$ cat src/rtl/shreg_ctrl_pkg.sv
// Shared definitions for the shift-register sequencer: state encodings,
// default sizes and the bit-counter width helper.
package shreg_ctrl_pkg;

    localparam int DEFAULT_WIDTH = 8;
    localparam int DEFAULT_DIV_W = 8;

    localparam logic [1:0] ST_IDLE    = 2'd0;
    localparam logic [1:0] ST_LOAD    = 2'd1;
    localparam logic [1:0] ST_SHIFT   = 2'd2;
    localparam logic [1:0] ST_CAPTURE = 2'd3;

    typedef enum logic [1:0] {
        S_IDLE    = ST_IDLE,
        S_LOAD    = ST_LOAD,
        S_SHIFT   = ST_SHIFT,
        S_CAPTURE = ST_CAPTURE
    } state_t;

    // Bit counter must be able to hold the value WIDTH itself.
    function automatic int cnt_width(input int width);
        return $clog2(width + 1);
    endfunction

endpackage

$ cat src/rtl/shreg_tick_div.sv
// Reloadable down-counter that sets the shift rate; tick is high while the
// count is zero, and the count parks at zero until the next reload.
module shreg_tick_div #(
    parameter int DIV_W = 8
) (
    input  logic             clk,
    input  logic             rst,
    input  logic             reload,
    input  logic [DIV_W-1:0] div,
    output logic             tick
);

    logic [DIV_W-1:0] count_q, count_d;

    // NOTE: every variable written here gets a default first, so no latch can be inferred.
    always_comb begin
        count_d = count_q;
        if (reload) begin
            count_d = div;
        end else if (count_q != '0) begin
            count_d = count_q - DIV_W'(1);
        end
    end

    // NOTE: state registers use non-blocking assignments only.
    always_ff @(posedge clk) begin
        if (rst) begin
            count_q <= '0;
        end else begin
            count_q <= count_d;
        end
    end

    assign tick = (count_q == '0);

endmodule

$ cat src/rtl/shreg_seq_ctrl.sv
// Sequencer for the universal shift register: load a tx byte, shift it WIDTH
// times at a programmable rate, then capture the register as the rx byte.
module shreg_seq_ctrl
    import shreg_ctrl_pkg::*;
#(
    parameter int WIDTH = DEFAULT_WIDTH,
    parameter int DIV_W = DEFAULT_DIV_W
) (
    input  logic             clk,
    input  logic             rst,
    input  logic             start_valid,
    output logic             start_ready,
    input  logic [WIDTH-1:0] tx_data,
    input  logic             msb_first,
    input  logic [DIV_W-1:0] div,
    input  logic             abort,
    output logic [WIDTH-1:0] reg_pdata,
    output logic             reg_load,
    output logic             reg_shr,
    output logic             reg_shl,
    input  logic [WIDTH-1:0] reg_q,
    output logic [WIDTH-1:0] rx_data,
    output logic             rx_valid,
    output logic             busy
);

    localparam int               CNT_W    = cnt_width(WIDTH);
    localparam logic [CNT_W-1:0] LAST_BIT = CNT_W'(WIDTH);

    state_t           state_q, state_d;
    logic [WIDTH-1:0] pdata_q, pdata_d, rx_q, rx_d;
    logic [DIV_W-1:0] div_q, div_d;
    logic [CNT_W-1:0] bit_q, bit_d;
    logic             msb_q, msb_d;
    logic             load_q, load_d, shr_q, shr_d, shl_q, shl_d;
    logic             rxv_q, rxv_d, busy_q, busy_d;

    logic             accept, counting, tick, fire;
    logic [DIV_W-1:0] reload_val;

    assign accept   = start_valid && (state_q == S_IDLE);
    assign counting = (state_q == S_LOAD) || (state_q == S_SHIFT);
    // The tick is decided one cycle ahead so the strobe itself can be registered.
    assign fire       = counting && tick && (bit_q < LAST_BIT) && !abort;
    assign reload_val = accept ? div : div_q;

    shreg_tick_div #(.DIV_W(DIV_W)) u_tick_div (
        .clk    (clk),
        .rst    (rst),
        .reload (accept || fire),
        .div    (reload_val),
        .tick   (tick)
    );

    always_comb begin
        state_d = state_q;
        pdata_d = pdata_q;
        rx_d    = rx_q;
        div_d   = div_q;
        msb_d   = msb_q;
        bit_d   = bit_q;
        load_d  = 1'b0;
        shr_d   = 1'b0;
        shl_d   = 1'b0;
        rxv_d   = 1'b0;

        unique case (state_q)
            S_IDLE: begin
                if (accept) begin
                    pdata_d = tx_data;
                    msb_d   = msb_first;
                    div_d   = div;
                    bit_d   = '0;
                    load_d  = 1'b1;
                    state_d = S_LOAD;
                end
            end
            S_LOAD: begin
                state_d = abort ? S_IDLE : S_SHIFT;
            end
            S_SHIFT: begin
                if (abort) begin
                    state_d = S_IDLE;
                end else if ((shr_q || shl_q) && (bit_q == LAST_BIT)) begin
                    state_d = S_CAPTURE;
                end
            end
            S_CAPTURE: begin
                rx_d    = reg_q;
                rxv_d   = 1'b1;
                state_d = S_IDLE;
            end
            default: state_d = S_IDLE;
        endcase

        if (fire) begin
            bit_d = bit_q + CNT_W'(1);
            shl_d = msb_q;
            shr_d = !msb_q;
        end
    end

    assign busy_d = (state_d != S_IDLE);

    // NOTE: rst is synchronous and clears every register, including the data holding registers.
    always_ff @(posedge clk) begin
        if (rst) begin
            state_q <= S_IDLE;
            pdata_q <= '0;
            rx_q    <= '0;
            div_q   <= '0;
            msb_q   <= 1'b0;
            bit_q   <= '0;
            load_q  <= 1'b0;
            shr_q   <= 1'b0;
            shl_q   <= 1'b0;
            rxv_q   <= 1'b0;
            busy_q  <= 1'b0;
        end else begin
            state_q <= state_d;
            pdata_q <= pdata_d;
            rx_q    <= rx_d;
            div_q   <= div_d;
            msb_q   <= msb_d;
            bit_q   <= bit_d;
            load_q  <= load_d;
            shr_q   <= shr_d;
            shl_q   <= shl_d;
            rxv_q   <= rxv_d;
            busy_q  <= busy_d;
        end
    end

    assign start_ready = (state_q == S_IDLE);
    assign reg_pdata   = pdata_q;
    assign reg_load    = load_q;
    assign reg_shr     = shr_q;
    assign reg_shl     = shl_q;
    assign rx_data     = rx_q;
    assign rx_valid    = rxv_q;
    assign busy        = busy_q;

endmodule

$ cat config.mk
export PLATFORM = ihp-sg13g2
export DESIGN_NAME = shreg_seq_ctrl
export DESIGN_NICKNAME = d
export VERILOG_FILES = /design/src/rtl/shreg_ctrl_pkg.sv /design/src/rtl/shreg_tick_div.sv /design/src/rtl/shreg_seq_ctrl.sv
export SDC_FILE = /design/constraint.sdc
export NUM_CORES = 1
export LEC_CHECK = 0
export ABC_CLOCK_PERIOD_IN_PS = 3000
export BUFFER_PORTS_ARGS = -buffer_cell sg13g2_buf_2
export CORE_MARGIN = 20
export CORE_UTILIZATION = 30
export CTS_BUF_LIST = sg13g2_buf_8
export DETAILED_ROUTE_END_ITERATION = 6
export PLACE_DENSITY = 0.52
export SLEW_MARGIN = 20
export SYNTH_ARGS = -nofsm -noshare
export SYNTH_HDL_FRONTEND = slang
export SYNTH_SLANG_ARGS = --single-unit
$ cat constraint.sdc
create_clock -name clk -period 3 [get_ports clk]
set_input_delay 0.6 -clock clk [delete_from_list [all_inputs] [get_ports clk]]
set_output_delay 0.6 -clock clk [all_outputs]
set_load 0.03 [all_outputs]
==> results of run 1 <==
==> state kept, by name, summed over array words and instances (netlist names) <==
| register | flops |
|---|---|
| rx_valid | 1 |
| reg_load | 1 |
| reg_pdata | 8 |
| bit_q | 4 |
| msb_q | 1 |
| reg_shr | 1 |
| state_q | 2 |
| u_tick_div.count_q | 8 |
| reg_shl | 1 |
| rx_data | 8 |
| busy | 1 |
| div_q | 8 |
==> layout make-up <==
cell class              instances  area (µm²)  area share, %
tie cells                      44         319           6.92
repair buffers                 62         541           11.7
clock buffers                   9         212           4.60
multi-input cells             147        1350           29.2
inverters                       3        16.3          0.354
clock inverters                 4        21.8          0.472
flip-flops and latches         44        2160           46.7
==> routing by layer <==
layer | share of wire (%) | global-route usage (%) | wire length, µm | vias up
Metal1 | - | - | - | 882
Metal2 | 56 | 10.4 | 3650 | 630
Metal3 | 44 | 7.07 | 2890 | 6
Metal4 | 0.15 | 0 | 10 | 0
Metal5 | 0 | 0 | 0 | -
==> synthesized netlist by cell type, types with 3 or more instances <==
cell / n / share of area (%)
nand2_1: 44 / 8.8
o21ai_1: 4 / 1.0
nor2_1: 18 / 3.6
dfrbpq_1: 44 / 60
nor2b_1: 12 / 3.0
buf_1: 8 / 1.6
inv_1: 3 / 0.45
nand2b_1: 3 / 0.75
nor3_1: 8 / 2.0
a21oi_1: 27 / 6.8
and2_1: 5 / 1.3
mux2_1: 8 / 4.0
nor4_1: 3 / 0.90
==> worst max-delay path, cell delays in order (launching register included) <==
cell and delay [ps]:
dfrbpq_1 230, nor4_2 280, nand4_1 420, and2_1 260
and2_1 100, nor3_1 80
==> power by group <==
| part | switching [W] | internal, W |
|---|---|---|
| registers | 0.0000150 | 0.000838 |
| logic | 0.0000764 | 0.0000623 |
| clock network | 0.000148 | 0.000224 |
==> final timing paths <==
kind	to	slack, ps
max reg2reg	u_tick_div.count_q[3]	1500
min reg2reg	reg_shr	270
max	u_tick_div.count_q[3]	1500
min	reg_shr	270
==> metrics by stage <==
step	setup slack, ps	cells	power (W)
2_1_floorplan	1690	249	0.000957
3_3_place_gp	1380	300	0.000998
3_5_place_dp	1340	300	0.00100
4_1_cts	1480	313	0.00138
5_1_grt	1330	313	0.00142
6_report	1500	313	0.00136
==> kinds of logic after synthesis <==
logic type	synth area share, %
and+or+nand+nor	22.9
AOI/OAI and AO/OA	9.07
muxes	4.01
other	0.200
xor gates and xnor gates	1.20
buffers and inverters	3.11
DFF	59.5
==> flow_metrics.tcl, run 1 <==
set metrics [dict create \
    outcome "completed" \
    synth_cell_type_count 25 \
    worst_setup_path_end_kind "flop" \
    power_density_mw_per_mm2 296 \
    core_mm2 0.0116 \
    nWellTaps 0 \
    timing.hold.ws_ps 266 \
    grt_setup_unrepaired "false" \
    holdPathStages 1 \
    p_leak_nw 450 \
    cts_root_buffer "buf_8" \
    grt_antenna_before_repair 0 \
    synth-main-ff-cell "dfrbpq_1" \
    yosysSeqAreaShare_pct 59.5 \
    yosys_warnings 1 \
    path_clk_slew_ps 30 \
    hpwl_um 5150 \
    synth_cells 206 \
    drc_errors 0 \
    num_antenna_cells 0 \
    r2r_cells 5 \
    max_freq_ghz 0.666 \
    finClkSkew_ps 1.94 \
    die_w_um 150 \
    min_from "msb_q" \
    area_delta_synth_final_pct 27.4 \
    ant_nets 0 \
    place_congestion 0.490 \
    hp-class "flop to flop" \
    via_count 1518 \
    cts_setup_buffers 0 \
    fin_crit_ps 1500 \
    fin_area_mm2 0.00461 \
    post_cts_resized 0 \
    cp-startpoint "u_tick_div.count_q[0]" \
    final_common_cell "buf_2" \
    first_pass_iters 4 \
    critPathKind "flop to flop" \
    utilization_pct 39.8 \
    nets 340 \
    synth-seq-cells 44 \
    rows 28 \
    track_usage_pct 4.28 \
    syn_area_mm2 0.00362 \
    port_buffers 50 \
    die_area_mm2 0.0225 \
    drv_fanout 0 \
    die_h_um 150 \
    first_iter_violations 44 \
    report.final.slew_viol_count 0 \
    clock_latency_ps 170 \
    cts_hold_buffers 0 \
    drv_cap 0 \
    io_pins 51 \
    fillers 758 \
    required_ps 3040 \
    final_cell_mix "buf_2 (50), nand2_1 (44), dfrbpq_1 (44), tiehi (44), a21oi_1 (27)" \
    cts_tree "done" \
    worstPathArrival_ps 1540 \
    cts_buffers 9 \
    grt_pass1_vias 1693 \
    drt-vias-per-instance 4.85 \
    grt-ovfl-total 0 \
    finalSetupTns_ps 0 \
    place_area_mm2 0.00438 \
    cts_htree_levels 3 \
    worst_pin_slew_ps 394 \
    start_util_pct 31.3 \
    hold_viol 0 \
    wl_per_cell_um 20.9 \
    report.final.setup_viol 0 \
    path_max_fanout 8 \
    cts_num_sinks 44 \
    drive_gt1_share_pct 19.8 \
    cts_buffer_depth 2 \
    peakVddDrop_mv 1.69 \
    grt_max_degree 9 \
    grt_first_pass_wirelength_um 10500 \
    avgSynthCellArea_um2 17.6 \
    r2r-start "u_tick_div.count_q[0]" \
    fin_crit_sh_pct 50.1 \
    totalWireLength_um 6550 \
    cp-start-kind "flop" \
    slew_headroom_pct 84.3 \
]
Power figures use the tool's default switching activity.
==> run 2, diff against run 1 <==
--- a/config.mk
+++ b/config.mk
@@ -5,7 +5,7 @@
 export SDC_FILE = /design/constraint.sdc
 export NUM_CORES = 1
 export LEC_CHECK = 0
-export ABC_CLOCK_PERIOD_IN_PS = 3000
+export ABC_CLOCK_PERIOD_IN_PS = 1500
 export BUFFER_PORTS_ARGS = -buffer_cell sg13g2_buf_2
 export CORE_MARGIN = 20
 export CORE_UTILIZATION = 30
==> constraint.sdc (replaced) <==
create_clock -name clk -period 1.5 [get_ports clk]
set_input_delay 0.3 -clock clk [delete_from_list [all_inputs] [get_ports clk]]
set_output_delay 0.3 -clock clk [all_outputs]
set_load 0.03 [all_outputs]
==> flow_metrics.tcl, run 2 (same netlist as run 1, synthesis figures left out) <==
set metrics [dict create \
    fin_crit_ps 1240 \
    nets 342 \
    core_mm2 0.0116 \
    hp-class "flop to flop" \
    cts_num_sinks 44 \
    grt_first_pass_wirelength_um 10600 \
    grt_pass1_vias 1710 \
    totalWireLength_um 6720 \
    peakVddDrop_mv 5.03 \
    drt-vias-per-instance 5.02 \
    fin_area_mm2 0.00464 \
    final_common_cell "buf_2" \
    die_area_mm2 0.0225 \
    r2r_setup_slack_ps 260 \
    final_cell_mix "buf_2 (50), nand2_1 (44), dfrbpq_1 (44), tiehi (44), a21oi_1 (27)" \
    fin_crit_sh_pct 82.6 \
    r2r_cells 5 \
    nWellTaps 0 \
    ant_nets 0 \
    io_pins 51 \
    start_util_pct 31.3 \
    max_freq_ghz 0.807 \
    port_buffers 50 \
    p_leak_nw 446 \
    clock_latency_ps 170 \
    cts_setup_buffers 0 \
    drv_fanout 0 \
    r2r-start "u_tick_div.count_q[4]" \
    holdPathEnd "reg_shr" \
    cts_buffers 9 \
    grt_setup_unrepaired "false" \
    first_pass_iters 4 \
    cts_htree_levels 3 \
    die_w_um 150 \
    wl_per_cell_um 21.3 \
    place_area_mm2 0.00441 \
    drv_cap 0 \
    critPathKind "flop to flop" \
    grt-ovfl-total 0 \
    cts_tree "done" \
    slew_headroom_pct 91.8 \
    min_from "msb_q" \
    via_count 1580 \
    worst_setup_path_end_kind "flop" \
    metal2Wirelength_um 3630 \
    track_usage_pct 4.32 \
    place_congestion 0.490 \
    cp-start-kind "flop" \
    wl_metal3_um 3020 \
    path_max_fanout 8 \
    cts_hold_buffers 0 \
    post_cts_resized 0 \
    die_h_um 150 \
    worstPathArrival_ps 1290 \
    path_clk_slew_ps 30 \
    report.final.slew_viol_count 0 \
    drc_errors 0 \
    hold_viol 0 \
    required_ps 1550 \
    grt_max_degree 9 \
    num_antenna_cells 0 \
    worst_pin_slew_ps 206 \
    fillers 764 \
    finClkSkew_ps 2.65 \
    outcome "completed" \
    grt_antenna_before_repair 0 \
    rr_endpoint "bit_q[2]" \
    rows 28 \
    power_density_mw_per_mm2 592 \
    holdPathStages 1 \
    cts_root_buffer "buf_8" \
    area_delta_synth_final_pct 28.2 \
    dr_wl_metal4_um 62 \
    cts_buffer_depth 2 \
    first_iter_violations 78 \
    report.final.setup_viol 0 \
    finalSetupTns_ps 0 \
    drive_gt1_share_pct 20.0 \
    hpwl_um 5340 \
]
-- run 2: cell count changes in the layout (fill, tap and decap cells not counted) --
cell	change
buf_1	+1
buf_8	+1
-- run 2: worst max-delay path, stage by stage, from the launching register on --
cell      delay [ps]
dfrbpq_1         200
nor4_1           230
nand4_1          230
and2_1           220
o21ai_1          150
a21oi_1           80
-- run 2: where the power goes --
part | internal [W] | switching (W) | total, W
sequential | 0.00167 | 0.0000295 | 0.00170
combinational | 0.000131 | 0.000155 | 0.000286
clock | 0.000449 | 0.000308 | 0.000757
-- run 2: layout make-up --
cell class,count,area (µm²),share of cell area (%)
clock buffers,9,212,4.57
clock inverters,4,21.8,0.469
inverters,3,16.3,0.352
multi-input cells,147,1350,29.0
flip-flops and latches,44,2160,46.4
tie cells,44,319,6.88
repair buffers,64,572,12.3
-- run 2: how the worst max path moves through the flow --
stage                               start               endpoint  cells after the start  slack (ps)
floorplan                      state_q[0]  u_tick_div.count_q[7]                      6         290
global placement               state_q[0]           reg_pdata[6]                      6         300
detailed placement  u_tick_div.count_q[4]               bit_q[2]                      5         280
CTS                 u_tick_div.count_q[4]               bit_q[2]                      5         270
global route        u_tick_div.count_q[4]               bit_q[2]                      6         150
finish              u_tick_div.count_q[4]               bit_q[2]                      5         260
-- run 2: per-layer routing --
layer	part of all wire [%]	global-route usage, %
Metal2	54	10.7
Metal5	0.015	0
Metal4	0.92	0
Metal3	45	6.98
-- run 2: per-stage QoR --
stage / hold WS, ps / std cells / power, W / util, % / worst slack [ps]
6_report: 280 / 315 / 0.00275 / 40.1 / 262
5_1_grt: 289 / 315 / 0.00286 / 40.1 / 151
4_1_cts: 280 / 315 / 0.00278 / 40.1 / 268
3_5_place_dp: 270 / 302 / 0.00201 / 38.1 / 282
3_3_place_gp: 270 / 302 / 0.00201 / 38.1 / 302
2_1_floorplan: 249 / 249 / 0.00191 / - / 290
